**src/rtl/fifo_sync_if.sv**
```systemverilog
// rtl/fifo_sync_if.sv - handshake and status bundle for fifo_sync
//
// Signals:
//   push, data_in, pop                    driven by the producer/consumer (master)
//   data_out, empty, full, almost_full,
//   almost_empty, count, error            driven by the FIFO (slave)
interface fifo_sync_if #(
  parameter int DATA_WIDTH = 10,
  parameter int ADDR_WIDTH = 3
);
  logic                  push;
  logic [DATA_WIDTH-1:0] data_in;
  logic                  pop;
  logic [DATA_WIDTH-1:0] data_out;
  logic                  empty;
  logic                  full;
  logic                  almost_full;
  logic                  almost_empty;
  logic [ADDR_WIDTH:0]   count;
  logic                  error;

  modport master (
    output push, data_in, pop,
    input  data_out, empty, full, almost_full, almost_empty, count, error
  );

  modport slave (
    input  push, data_in, pop,
    output data_out, empty, full, almost_full, almost_empty, count, error
  );
endinterface

```
**src/rtl/fifo_sync.sv**
```systemverilog
// rtl/fifo_sync.sv - single-clock first-word-fall-through packet FIFO
//
// Ports:
//   clk      rising-edge clock
//   reset_L  asynchronous active-low reset; clears pointers, count, memory, error
//   bus      fifo_sync_if.slave: push/data_in/pop in; data_out (head, 0 when
//            empty), empty/full/almost_full/almost_empty, count, error out
// Optional feature macro: FIFO_ERROR_FLAG_EN (sticky overflow/underflow flag).
module fifo_sync #(
  parameter int DATA_WIDTH = 10,
  parameter int ADDR_WIDTH = 3,
  parameter int AF_LEVEL   = 6,
  parameter int AE_LEVEL   = 1
) (
  input  logic        clk,
  input  logic        reset_L,
  fifo_sync_if.slave  bus
);

  localparam int                DEPTH   = 1 << ADDR_WIDTH;
  localparam logic [ADDR_WIDTH:0] DEPTH_C = (ADDR_WIDTH+1)'(DEPTH);
  localparam logic [ADDR_WIDTH:0] AF_C    = (ADDR_WIDTH+1)'(AF_LEVEL);
  localparam logic [ADDR_WIDTH:0] AE_C    = (ADDR_WIDTH+1)'(AE_LEVEL);
  localparam logic [ADDR_WIDTH:0] ONE_C   = (ADDR_WIDTH+1)'(1);

  logic [DATA_WIDTH-1:0] mem_q [DEPTH];
  logic [ADDR_WIDTH-1:0] wr_ptr_q, wr_ptr_d;
  logic [ADDR_WIDTH-1:0] rd_ptr_q, rd_ptr_d;
  logic [ADDR_WIDTH:0]   count_q,  count_d;

  logic empty_w, full_w;
  logic push_ok, pop_ok;

  // Flags decode from the registered count only, so they never follow push/pop.
  assign empty_w = (count_q == '0);
  assign full_w  = (count_q == DEPTH_C);

  // A push into a full FIFO is only safe when the head leaves in the same edge.
  // A pop on empty is rejected even if a push arrives: there is no bypass path.
  assign push_ok = bus.push && (!full_w || bus.pop);
  assign pop_ok  = bus.pop && !empty_w;

  // Pointers are exactly ADDR_WIDTH bits, so wrap-around is natural overflow.
  assign wr_ptr_d = wr_ptr_q + ADDR_WIDTH'(push_ok);
  assign rd_ptr_d = rd_ptr_q + ADDR_WIDTH'(pop_ok);

  always_comb begin
    count_d = count_q;
    case ({push_ok, pop_ok})
      2'b10:   count_d = count_q + ONE_C;
      2'b01:   count_d = count_q - ONE_C;
      default: count_d = count_q;
    endcase
  end

  always_ff @(posedge clk or negedge reset_L) begin
    if (!reset_L) begin
      wr_ptr_q <= '0;
      rd_ptr_q <= '0;
      count_q  <= '0;
      for (int i = 0; i < DEPTH; i++) begin
        mem_q[i] <= '0;
      end
    end else begin
      wr_ptr_q <= wr_ptr_d;
      rd_ptr_q <= rd_ptr_d;
      count_q  <= count_d;
      if (push_ok) begin
        mem_q[wr_ptr_q] <= bus.data_in;
      end
    end
  end

`ifdef FIFO_ERROR_FLAG_EN
  logic error_q, error_d;

  // Sticky: any rejected request latches until reset.
  assign error_d = error_q | (bus.push && !push_ok) | (bus.pop && !pop_ok);

  always_ff @(posedge clk or negedge reset_L) begin
    if (!reset_L) begin
      error_q <= 1'b0;
    end else begin
      error_q <= error_d;
    end
  end

  assign bus.error = error_q;
`else
  assign bus.error = 1'b0;
`endif

  assign bus.data_out     = empty_w ? '0 : mem_q[rd_ptr_q];
  assign bus.empty        = empty_w;
  assign bus.full         = full_w;
  assign bus.almost_full  = (count_q >= AF_C);
  assign bus.almost_empty = (count_q <= AE_C);
  assign bus.count        = count_q;

endmodule
```
**src/flat_wrapper.sv**
```systemverilog
// flat-port wrapper written by rule: the top's interface ports become plain ports
module fifo_sync_flat 
#(
  parameter int DATA_WIDTH = 10,
  parameter int ADDR_WIDTH = 3,
  parameter int AF_LEVEL   = 6,
  parameter int AE_LEVEL   = 1
)
  (clk, reset_L, bus_push, bus_data_in, bus_pop, bus_data_out, bus_empty, bus_full, bus_almost_full, bus_almost_empty, bus_count, bus_error);
  fifo_sync_if #(.DATA_WIDTH(DATA_WIDTH), .ADDR_WIDTH(ADDR_WIDTH)) bus_i ();
  input  logic clk;
  input  logic reset_L;
  input wire logic [$bits(bus_i.push)-1:0] bus_push;
  input wire logic [$bits(bus_i.data_in)-1:0] bus_data_in;
  input wire logic [$bits(bus_i.pop)-1:0] bus_pop;
  output wire logic [$bits(bus_i.data_out)-1:0] bus_data_out;
  output wire logic [$bits(bus_i.empty)-1:0] bus_empty;
  output wire logic [$bits(bus_i.full)-1:0] bus_full;
  output wire logic [$bits(bus_i.almost_full)-1:0] bus_almost_full;
  output wire logic [$bits(bus_i.almost_empty)-1:0] bus_almost_empty;
  output wire logic [$bits(bus_i.count)-1:0] bus_count;
  output wire logic [$bits(bus_i.error)-1:0] bus_error;
  assign bus_i.push = bus_push;
  assign bus_i.data_in = bus_data_in;
  assign bus_i.pop = bus_pop;
  assign bus_data_out = bus_i.data_out;
  assign bus_empty = bus_i.empty;
  assign bus_full = bus_i.full;
  assign bus_almost_full = bus_i.almost_full;
  assign bus_almost_empty = bus_i.almost_empty;
  assign bus_count = bus_i.count;
  assign bus_error = bus_i.error;
  fifo_sync #(.DATA_WIDTH(DATA_WIDTH), .ADDR_WIDTH(ADDR_WIDTH), .AF_LEVEL(AF_LEVEL), .AE_LEVEL(AE_LEVEL)) u_core (.clk(clk), .reset_L(reset_L), .bus(bus_i));
endmodule
```
**config.mk**
```make
export PLATFORM = asap7
export DESIGN_NAME = fifo_sync_flat
export DESIGN_NICKNAME = d
export VERILOG_FILES = /design/src/rtl/fifo_sync_if.sv /design/src/rtl/fifo_sync.sv /design/src/flat_wrapper.sv
export SDC_FILE = /design/constraint.sdc
export NUM_CORES = 1
export LEC_CHECK = 0
export BUFFER_PORTS_ARGS = -buffer_cell BUFx2_ASAP7_75t_R
export CAP_MARGIN = 10
export CORE_MARGIN = 2.5
export CORE_UTILIZATION = 45
export CORNER = BC
export DETAILED_ROUTE_END_ITERATION = 8
export HOLD_SLACK_MARGIN = 6.0
export PLACE_DENSITY = 0.66
export SLEW_MARGIN = 20
export SYNTH_ARGS = -nofsm -noshare
export SYNTH_HDL_FRONTEND = slang
export SYNTH_SLANG_ARGS = --single-unit
```
**constraint.sdc**
```tcl
# times in ps, capacitances in fF
create_clock -name clk -period 190 [get_ports clk]
set_clock_uncertainty 10 [all_clocks]
set_input_delay 38 -clock clk [delete_from_list [all_inputs] [get_ports clk]]
set_output_delay 38 -clock clk [all_outputs]
set_load 0.5 [all_outputs]
```
==> results of run 1 <==
==> tightest hold or removal path, delay by kind of cell <==
| kind | cells | cell delay (ps) |
|---|---|---|
| and+or+nand+nor | 1 | 13 |
| AOI/OAI and AO/OA | 1 | 13 |
| buffers and inverters | 1 | 17 |
==> registers in the layout, summed over array words and instances, names as in the netlist <==
register,flops
u_core.wr_ptr_q,3
u_core.bus.count,4
u_core.mem_q,80
u_core.rd_ptr_q,3
==> cell type report <==
class	instances	area (sq um)	share of cell area, %
clock inverter	2	0.160	0.174
tie	91	3.98	4.32
timing repair buffer	113	12.6	13.7
inverter	93	4.30	4.67
multi-input combinational	337	33.0	35.8
clock buffer	13	1.31	1.42
sequential	90	34.1	37.0
tap	92	2.68	2.91
==> power breakdown <==
| part | total (mW) | leakage (nW) | switching, mW | internal, mW |
|---|---|---|---|---|
| registers | 1.40 | 10.3 | 0.219 | 1.18 |
| logic | 2.35 | 40.8 | 1.04 | 1.31 |
| clock network | 0.402 | 1.08 | 0.239 | 0.163 |
==> how the worst max path moves through the flow <==
stage	start	to	cells after the start
2_1_floorplan	u_core.rd_ptr_q[0]$_DFF_PN0_	bus_data_out[0]	6
5_1_grt	u_core.rd_ptr_q[0]$_DFF_PN0_	bus_data_out[2]	7
6_report	u_core.rd_ptr_q[0]$_DFF_PN0_	bus_data_out[5]	7
4_1_cts	u_core.rd_ptr_q[0]$_DFF_PN0_	bus_data_out[6]	7
3_5_place_dp	u_core.rd_ptr_q[0]$_DFF_PN0_	bus_data_out[6]	6
3_3_place_gp	u_core.rd_ptr_q[0]$_DFF_PN0_	bus_data_out[6]	6
==> logic make-up (layout without fill, tap and decap cells) <==
kind of cell / Yosys count / count (layout) / synth area share (%)
AO/OA/AOI/OAI: 165 / 165 / 21.7
XOR/XNOR: 4 / 4 / 0.859
buffers and inverters: 144 / 221 / 11.7
flip-flops: 90 / 90 / 45.7
other: 2 / 91 / 0.117
AND/OR/NAND/NOR: 162 / 168 / 19.9
==> what timing repair did <==
action                                 CTS  global route
resized for setup                       47            36
setup buffers                            9            13
setup endpoints to repair               79            90
cloned                                   8             5
hold buffers                             7             1
pin swaps                               11            58
endpoints found under the hold margin   22             3
==> placed cells by master (no fill, tap or decap), types with 2 or more instances in the layout <==
master,count
AND2x2,30
AND2x4,4
AND3x1,84
AND4x1,7
AO21x1,114
AOI21x1,2
AOI22x1,10
BUFx12f,8
BUFx2,30
BUFx3,47
BUFx4,10
BUFx4f,2
BUFx6f,28
DFFASRHQNx1,90
INVx1,87
INVx4,6
NAND2x1,14
NAND2x2,14
NOR2x1,4
OA211x2,21
OA21x2,5
OAI21x1,10
OR3x1,5
OR4x1,3
TIEHIx1,90
XNOR2x2,4
==> layer usage <==
metal  up-vias  GRT usage [%]  wire, um
M1        2121              -         -
M3         406           13.8       940
M2        3154           14.7       622
M5           0           1.89        46
M6           0              0         0
M7           -              0         0
M4          42           1.65       213
==> flow_summary.toml, run 1 <==
[outcome]
status = "complete, but fails checks"
violations = "setup timing"

[cells_and_area]
fin_cells = 831
nFillCells = 852
syn2layout_area_growth_pct = 23.4
final_util_pct = 58.0
drive_gt1_share_pct = 29.1
fin_nets = 749
antenna_cells = 0
final_area_sq_um = 92.2

[timing]
fmax_ghz = 3.80
fin_ws_ps = -73.5
fin_crit_sh_pct = 139
slew_headroom_pct = 82.6
tns_ps = -909
finalSetupViolCount = 52
worst_pin_slew_ps = 55.7
fin_crit_ps = 263
rsz0062_at_grt = "yes"
hold_viol_final = 0
hold_ws_ps = 8.47
drv_slew = 0

[drt]
drt_iter0_markers = 192
wire_per_inst_um = 2.19
first_pass_iters = 4
final_antenna_net_count = 0
via_per_inst = 6.89
drcViolationCount = 0
routed-via-count = 5723
wirelength_um = 1820

[global_routing]
first_global_vias = 5046
track_usage_pct = 6.63
grt_first_pass_wirelength_um = 2710
gr-total-overflow = 0
grt_max_degree = 29

[yosys]
yosys-top-cells-area = "DFFASRHQNx1 46%, AO21x1 13%, AND3x1 10%"
synth_top_area_share_pct = 45.7
syn_inst = 567
yosysUniqueCellTypes = 29
avgSynthCellArea_sq_um = 0.132
synth_most_common_cell = "AO21x1"
ys_seq_area_share_pct = 45.7
synth_top_flop_cell = "DFFASRHQNx1"
synth_area_sq_um = 74.7
synth_top_cell_by_area = "DFFASRHQNx1"
synthArstFlopShare_pct = 100
synth_commonest_cells = "114 x AO21x1, 91 x INVx1, 90 x DFFASRHQNx1"
synth-seq-cells = 90
ys_warn_count = 1

[flow_run]
max_cap_violations = 0

[floorplanning]
pin_count = 33
fp.dieH_um = 17.9
rows = 46
core-area_sq_um = 159
dieArea_sq_um = 320
dieWidth_um = 17.9
start_util_pct = 47.0

[setup_path]
cp.required_ps = 142
rr_startpoint = "u_core.bus.count[2]$_DFFE_PN0P_"
reg2reg_slack_ps = -4
reg2reg_to = "u_core.mem_q[34]$_DFFE_PN0P_"
cp-end-kind = "primary output"
cp_slowest_stage_delay_ps = 48
cp_common_cell = "BUFx6f"
startpoint_type = "register"
critical_path_class = "register to primary output"
worstPathMaxFanout = 7
path_buf_inv = 3
cp_cell_sequence = "BUFx6f -> BUFx6f -> AND2x2 -> AO21x1 -> AOI22x1 -> OA211x2 -> BUFx3"
critPathTopFamily = "compound AO/OA/AOI/OAI gates"
worstPathArrival_ps = 215
rr_worst_depth = 7
slowest_stage = "DFFASRHQNx1"

[clock_tree]
cts_root_buffer = "BUFx4"
path_clk_slew_ps = 20
clockBufferDepth = 2
cts_tree = "built"
numCtsBuffers = 9
clk_latency_ps = 49
htree_levels = 3
cts_sinks = 90

[min_path]
hold_end = "u_core.mem_q[11]$_DFFE_PN0P_"
whs_path_depth = 3
min_from = "bus_data_in[1]"
hold_class = "primary input to register"

[pwr]
p_leak_nw = 52.1
p_total_mw = 4.15
irDropWorstVdd_v = 0.00880
powerDensity_nw_per_um2 = 45100

[place]
routabilityCongestion = 0.558
place_worst_setup_slack_ps = -22.5
dpl.cell_count = 774
port_buffers = 31
hpwl_um = 1210
dpl_cell_area_sq_um = 83.9
(Power assumes the default switching activity.)
==> run 2, diff against run 1 <==
--- a/config.mk
+++ b/config.mk
@@ -6,7 +6,7 @@
 export NUM_CORES = 1
 export LEC_CHECK = 0
 export BUFFER_PORTS_ARGS = -buffer_cell BUFx2_ASAP7_75t_R
-export CAP_MARGIN = 10
+export CAP_MARGIN = 25
 export CORE_MARGIN = 2.5
 export CORE_UTILIZATION = 45
 export CORNER = BC
==> constraint.sdc (replaced) <==
# times in ps, capacitances in fF
create_clock -name clk -period 190 [get_ports clk]
set_clock_uncertainty 10 [all_clocks]
set_input_delay 9.5 -clock clk [delete_from_list [all_inputs] [get_ports clk]]
set_output_delay 9.5 -clock clk [all_outputs]
set_load 0.5 [all_outputs]
==> flow_summary.toml, run 2 (synthesis results as in run 1) <==
[outcome]
status = "complete, but fails checks"
violations = "setup timing"

[min_path]
whs_path_depth = 5
hold_class = "primary input to register"
hold_end = "u_core.mem_q[70]$_DFFE_PN0P_"
min_from = "bus_data_in[0]"

[clock_tree]
htree_levels = 3
cts_sinks = 90
cts_root_buffer = "BUFx4"
cts_tree = "built"
path_clk_slew_ps = 20
clk_latency_ps = 49
numCtsBuffers = 9
clockBufferDepth = 2

[global_routing]
gr-total-overflow = 0
grt_first_pass_wirelength_um = 2750
grt_max_degree = 28
first_global_vias = 5251
track_usage_pct = 6.66

[floorplanning]
dieArea_sq_um = 320
start_util_pct = 47.0
fp.dieH_um = 17.9
core-area_sq_um = 159
rows = 46
dieWidth_um = 17.9
pin_count = 33

[place]
place_worst_setup_slack_ps = 3.41
hpwl_um = 1190
routabilityCongestion = 0.593
dpl.cell_count = 764
port_buffers = 31

[timing]
finalSetupViolCount = 90
fin_crit_sh_pct = 126
fmax_ghz = 4.16
drv_slew = 0
hold_viol_final = 0
fin_crit_ps = 240
worst_pin_slew_ps = 74.6
tns_ps = -912
rsz0062_at_grt = "yes"
slew_headroom_pct = 76.7
fin_ws_ps = -50.2

[setup_path]
startpoint_type = "register"
cp_cell_sequence = "BUFx6f -> BUFx4 -> NAND2x1 -> OA211x2 -> OA211x2 -> BUFx2"
cp.required_ps = 171
slowest_stage = "DFFASRHQNx1"
cp-end-kind = "primary output"
worstPathMaxFanout = 14
cp_slowest_stage_delay_ps = 47
reg2reg_slack_ps = -13
rr_startpoint = "u_core.bus.count[2]$_DFFE_PN0P_"
rr_worst_depth = 6
cp_common_cell = "OA211x2"
worstPathArrival_ps = 221
reg2reg_to = "u_core.bus.count[0]$_DFFE_PN0P_"
critical_path_class = "register to primary output"

[cells_and_area]
antenna_cells = 0
fin_cells = 855
fin_nets = 772
syn2layout_area_growth_pct = 24.9
drive_gt1_share_pct = 31.1
largest_register_ffs = 80
final_cell_mix = "114 x AO21x1, 90 x DFFASRHQNx1, 90 x TIEHIx1, 89 x INVx1, 84 x AND3x1"
final_common_cell = "AO21x1"
regMostFlops = "u_core.mem_q"

[pwr]
powerDensity_nw_per_um2 = 44200
p_leak_nw = 51.8
p_total_mw = 4.12
irDropWorstVdd_v = 0.0100

[drt]
drcViolationCount = 0
final_antenna_net_count = 0
routed-via-count = 5896
wire_per_inst_um = 2.21
via_per_inst = 6.90
drt_iter0_markers = 159
first_pass_iters = 6
wirelength_um = 1890

[flow_run]
max_cap_violations = 0
[run 2: changes by cell type in the layout (fill, tap and decap cells not counted), sizes merged]
cell,change
BUF,+25
NAND2,+1
INV,-2
[run 2: worst max path at each step]
stage,start,to,slack [ps],depth (start not counted)
after floorplan,u_core.bus.count[2]$_DFFE_PN0P_,u_core.mem_q[60]$_DFFE_PN0P_,5,6
after global placement,u_core.bus.count[2]$_DFFE_PN0P_,u_core.mem_q[64]$_DFFE_PN0P_,6,5
after detailed placement,u_core.bus.count[2]$_DFFE_PN0P_,u_core.mem_q[64]$_DFFE_PN0P_,3,5
after CTS,u_core.rd_ptr_q[0]$_DFF_PN0_,bus_data_out[9],-48,7
after global routing,u_core.rd_ptr_q[0]$_DFF_PN0_,bus_data_out[5],-56,7
final,u_core.rd_ptr_q[0]$_DFF_PN0_,bus_data_out[9],-50,6
[run 2: critical path: cells and delay by family (launching register included)]
kind                   cells  cell delay [ps]
buffers and inverters      3               62
DFF                        1               47
AOI/OAI and AO/OA          2               51
and+or+nand+nor            1                8
[run 2: what timing repair did]
action                                 CTS  global route
setup endpoints to repair               11            72
hold buffers                            43             0
pin swaps                                4            46
gates resized for setup                  8            36
endpoints found under the hold margin  162             0
cloned                                   3            13
setup buffers                            5            12
[run 2: where the power goes]
part / internal (mW) / switching, mW / leakage, nW
logic: 1.20 / 1.01 / 39.8
clock network: 0.268 / 0.240 / 1.69
registers: 1.18 / 0.213 / 10.3
[run 2: layer usage]
metal | up-vias | track usage [%] | wire (um)
M1 | 2170 | - | -
M2 | 3239 | 14.6 | 637
M3 | 443 | 14.0 | 973
M4 | 44 | 1.82 | 227
M5 | 0 | 1.73 | 49
M6 | 0 | 0 | 0
M7 | - | 0 | 0
[run 2: per-stage QoR]
step	util [%]	cell area (sq um)	hold slack [ps]
2_1_floorplan	-	78.6	-17.4
3_3_place_gp	52.3	83.2	15.1
3_5_place_dp	52.3	83.2	15.9
4_1_cts	56.2	89.3	7.48
5_1_grt	58.7	93.2	7.54
6_report	58.7	93.2	9.42
[run 2: layout make-up]
cell class | count | area (sq um)
inverter | 93 | 4.17
tap | 92 | 2.68
clock buffer | 16 | 2.06
tie | 91 | 3.98
fill | 858 | 65.7
sequential | 90 | 34.1
timing repair buffer | 135 | 13.2
multi-input combinational | 338 | 33.0
==> run 3, diff against run 2 <==
--- a/config.mk
+++ b/config.mk
@@ -10,9 +10,10 @@
 export CORE_MARGIN = 2.5
 export CORE_UTILIZATION = 45
 export CORNER = BC
+export CTS_BUF_LIST = BUFx4_ASAP7_75t_R
 export DETAILED_ROUTE_END_ITERATION = 8
 export HOLD_SLACK_MARGIN = 6.0
-export PLACE_DENSITY = 0.66
+export PLACE_DENSITY = 0.64
 export SLEW_MARGIN = 20
 export SYNTH_ARGS = -nofsm -noshare
 export SYNTH_HDL_FRONTEND = slang
==> constraint.sdc (replaced) <==
# times in ps, capacitances in fF
create_clock -name clk -period 240 [get_ports clk]
set_clock_uncertainty 10 [all_clocks]
set_input_delay 12 -clock clk [delete_from_list [all_inputs] [get_ports clk]]
set_output_delay 12 -clock clk [all_outputs]
set_load 0.5 [all_outputs]
==> flow_summary.toml, run 3 (synthesis results as in run 1) <==
[cells_and_area]
fin_nets = 719
seq_area_sq_um = 34.1
final_util_pct = 54.2
final_area_sq_um = 86.1
final_common_cell = "AO21x1"
syn2layout_area_growth_pct = 15.3
fin_cells = 801
largest_register_ffs = 80
regMostFlops = "u_core.mem_q"
multiInputGateArea_sq_um = 31.9
drive_gt1_share_pct = 25.5
final_cell_mix = "114 x AO21x1, 91 x INVx1, 90 x DFFASRHQNx1, 90 x TIEHIx1, 85 x AND3x1"
nFillCells = 857
antenna_cells = 0

[timing]
slew_headroom_pct = 62.4
worst_pin_slew_ps = 120
fin_ws_ps = -5.82
finalSetupViolCount = 10
fin_crit_ps = 246
fmax_ghz = 4.07
rsz0062_at_grt = "yes"
fin_crit_sh_pct = 102
hold_viol_final = 0
drv_slew = 0

[floorplanning]
dieWidth_um = 17.9
dieArea_sq_um = 320
pin_count = 33
start_util_pct = 47.0
rows = 46
core-area_sq_um = 159
fp.dieH_um = 17.9

[drt]
routed-via-count = 5504
wirelength_um = 1840
drt_iter0_markers = 119
drcViolationCount = 0
wire_per_inst_um = 2.29
dr_wl_m4_um = 216
first_pass_iters = 4
via_per_inst = 6.87
drt-m2-wl_um = 667
wl_m3_um = 912
final_antenna_net_count = 0

[setup_path]
slowest_stage = "DFFASRHQNx1"
reg2reg_to = "u_core.mem_q[13]$_DFFE_PN0P_"
worstPathMaxFanout = 22
cp.required_ps = 218
cp-end-kind = "primary output"
rr_worst_depth = 5
reg2reg_slack_ps = 21
critical_path_class = "register to primary output"
rr_startpoint = "u_core.bus.count[0]$_DFFE_PN0P_"
cp_cell_sequence = "BUFx3 -> OA211x2 -> OA211x2 -> BUFx3"
cp_slowest_stage_delay_ps = 55
startpoint_type = "register"
worstPathArrival_ps = 224

[min_path]
whs_path_depth = 5
min_from = "bus_data_in[7]"
hold_end = "u_core.mem_q[27]$_DFFE_PN0P_"
hold_class = "primary input to register"

[flow_run]
max_cap_violations = 0

[pwr]
internal-power_mw = 1.95
p_switching_mw = 1.15
clkPwrFrac_pct = 9.6
p_leak_nw = 41.5
seqPwrFrac_pct = 35.9
combPwrFrac_pct = 54.4
powerDensity_nw_per_um2 = 36000
p_sw_share_pct = 37.1
p_total_mw = 3.10
irDropWorstVdd_v = 0.00757

[outcome]
status = "complete, but fails checks"
violations = "setup timing"

[clock_tree]
cts_sinks = 90
clk_latency_ps = 48
path_clk_slew_ps = 20
numCtsBuffers = 9
htree_levels = 3
cts_root_buffer = "BUFx4"
clockBufferDepth = 2
cts_tree = "built"

[global_routing]
first_global_vias = 5015
grt_first_pass_wirelength_um = 2810
gr-total-overflow = 0
track_usage_pct = 6.86
grt_max_degree = 46

[place]
dpl.cell_count = 743
hpwl_um = 1200
dpl_cell_area_sq_um = 80.5
routabilityCongestion = 0.574
place_worst_setup_slack_ps = 35.9
port_buffers = 31
-- run 3: cell count changes in the layout (fill, tap and decap cells not counted), sizes merged --
cell	previous run	this run
BUF	151	99
INV	93	98
NAND2	29	22
-- run 3: metrics by stage --
| stage | hold WS (ps) | setup TNS [ps] |
|---|---|---|
| 6_report | 7.14 | -32.4 |
| 5_1_grt | 6.19 | -102 |
| 4_1_cts | 6.03 | -21.7 |
| 3_5_place_dp | 26.6 | 0 |
| 3_3_place_gp | 25.9 | 0 |
| 2_1_floorplan | -14.9 | 0 |
-- run 3: critical path, delay by kind of cell, from the launching register on --
family | cells | cell delay (ps)
DFF | 1 | 55
AOI/OAI and AO/OA | 2 | 63
buffers and inverters | 2 | 48
-- run 3: worst max-delay path by stage --
| stage | slack, ps | from | to | cells after the start |
|---|---|---|---|---|
| 2_1_floorplan | 55 | u_core.bus.count[2]$_DFFE_PN0P_ | u_core.mem_q[60]$_DFFE_PN0P_ | 6 |
| 3_3_place_gp | 36 | u_core.bus.count[0]$_DFFE_PN0P_ | u_core.mem_q[0]$_DFFE_PN0P_ | 5 |
| 3_5_place_dp | 36 | u_core.bus.count[0]$_DFFE_PN0P_ | u_core.mem_q[18]$_DFFE_PN0P_ | 5 |
| 4_1_cts | -3 | u_core.rd_ptr_q[0]$_DFF_PN0_ | bus_data_out[7] | 7 |
| 5_1_grt | -12 | u_core.rd_ptr_q[0]$_DFF_PN0_ | bus_data_out[6] | 7 |
| 6_report | -6 | u_core.rd_ptr_q[1]$_DFF_PN0_ | bus_data_out[6] | 4 |
-- run 3: area by class of cell --
class / count / share of cell area [%]
sequential: 90 / 39.6
timing repair buffer: 89 / 9.19
multi-input combinational: 331 / 37.1
tie: 91 / 4.62
clock buffer: 10 / 1.19
clock inverter: 5 / 0.373
inverter: 93 / 4.79
tap: 92 / 3.12
-- run 3: repair_timing --
action / 4_1_cts / 5_1_grt
hold endpoints to repair: 122 / 0
gates cloned: 4 / 1
endpoints found under the setup margin: 10 / 10
pin swaps: 3 / 3
gates resized for setup: 19 / 4
hold buffers: 34 / 0
setup buffers: 4 / 0
-- run 3: power groups by stage --
stage / clock network [mW] / registers, mW / logic [mW]
floorplan: 0 / 1.08 / 1.32
global placement: 0 / 1.12 / 1.55
detailed placement: 0 / 1.13 / 1.55
CTS: 0.300 / 1.11 / 1.68
global route: 0.317 / 1.13 / 1.76
finish: 0.299 / 1.11 / 1.69
-- run 3: metal layers --
metal	share of wire [%]	GRT usage, %	up-vias
M7	0	0	-
M6	0	0	0
M5	2.1	1.63	0
M4	12	1.81	37
M3	50	14.0	373
M2	36	15.8	3038
M1	-	-	2056
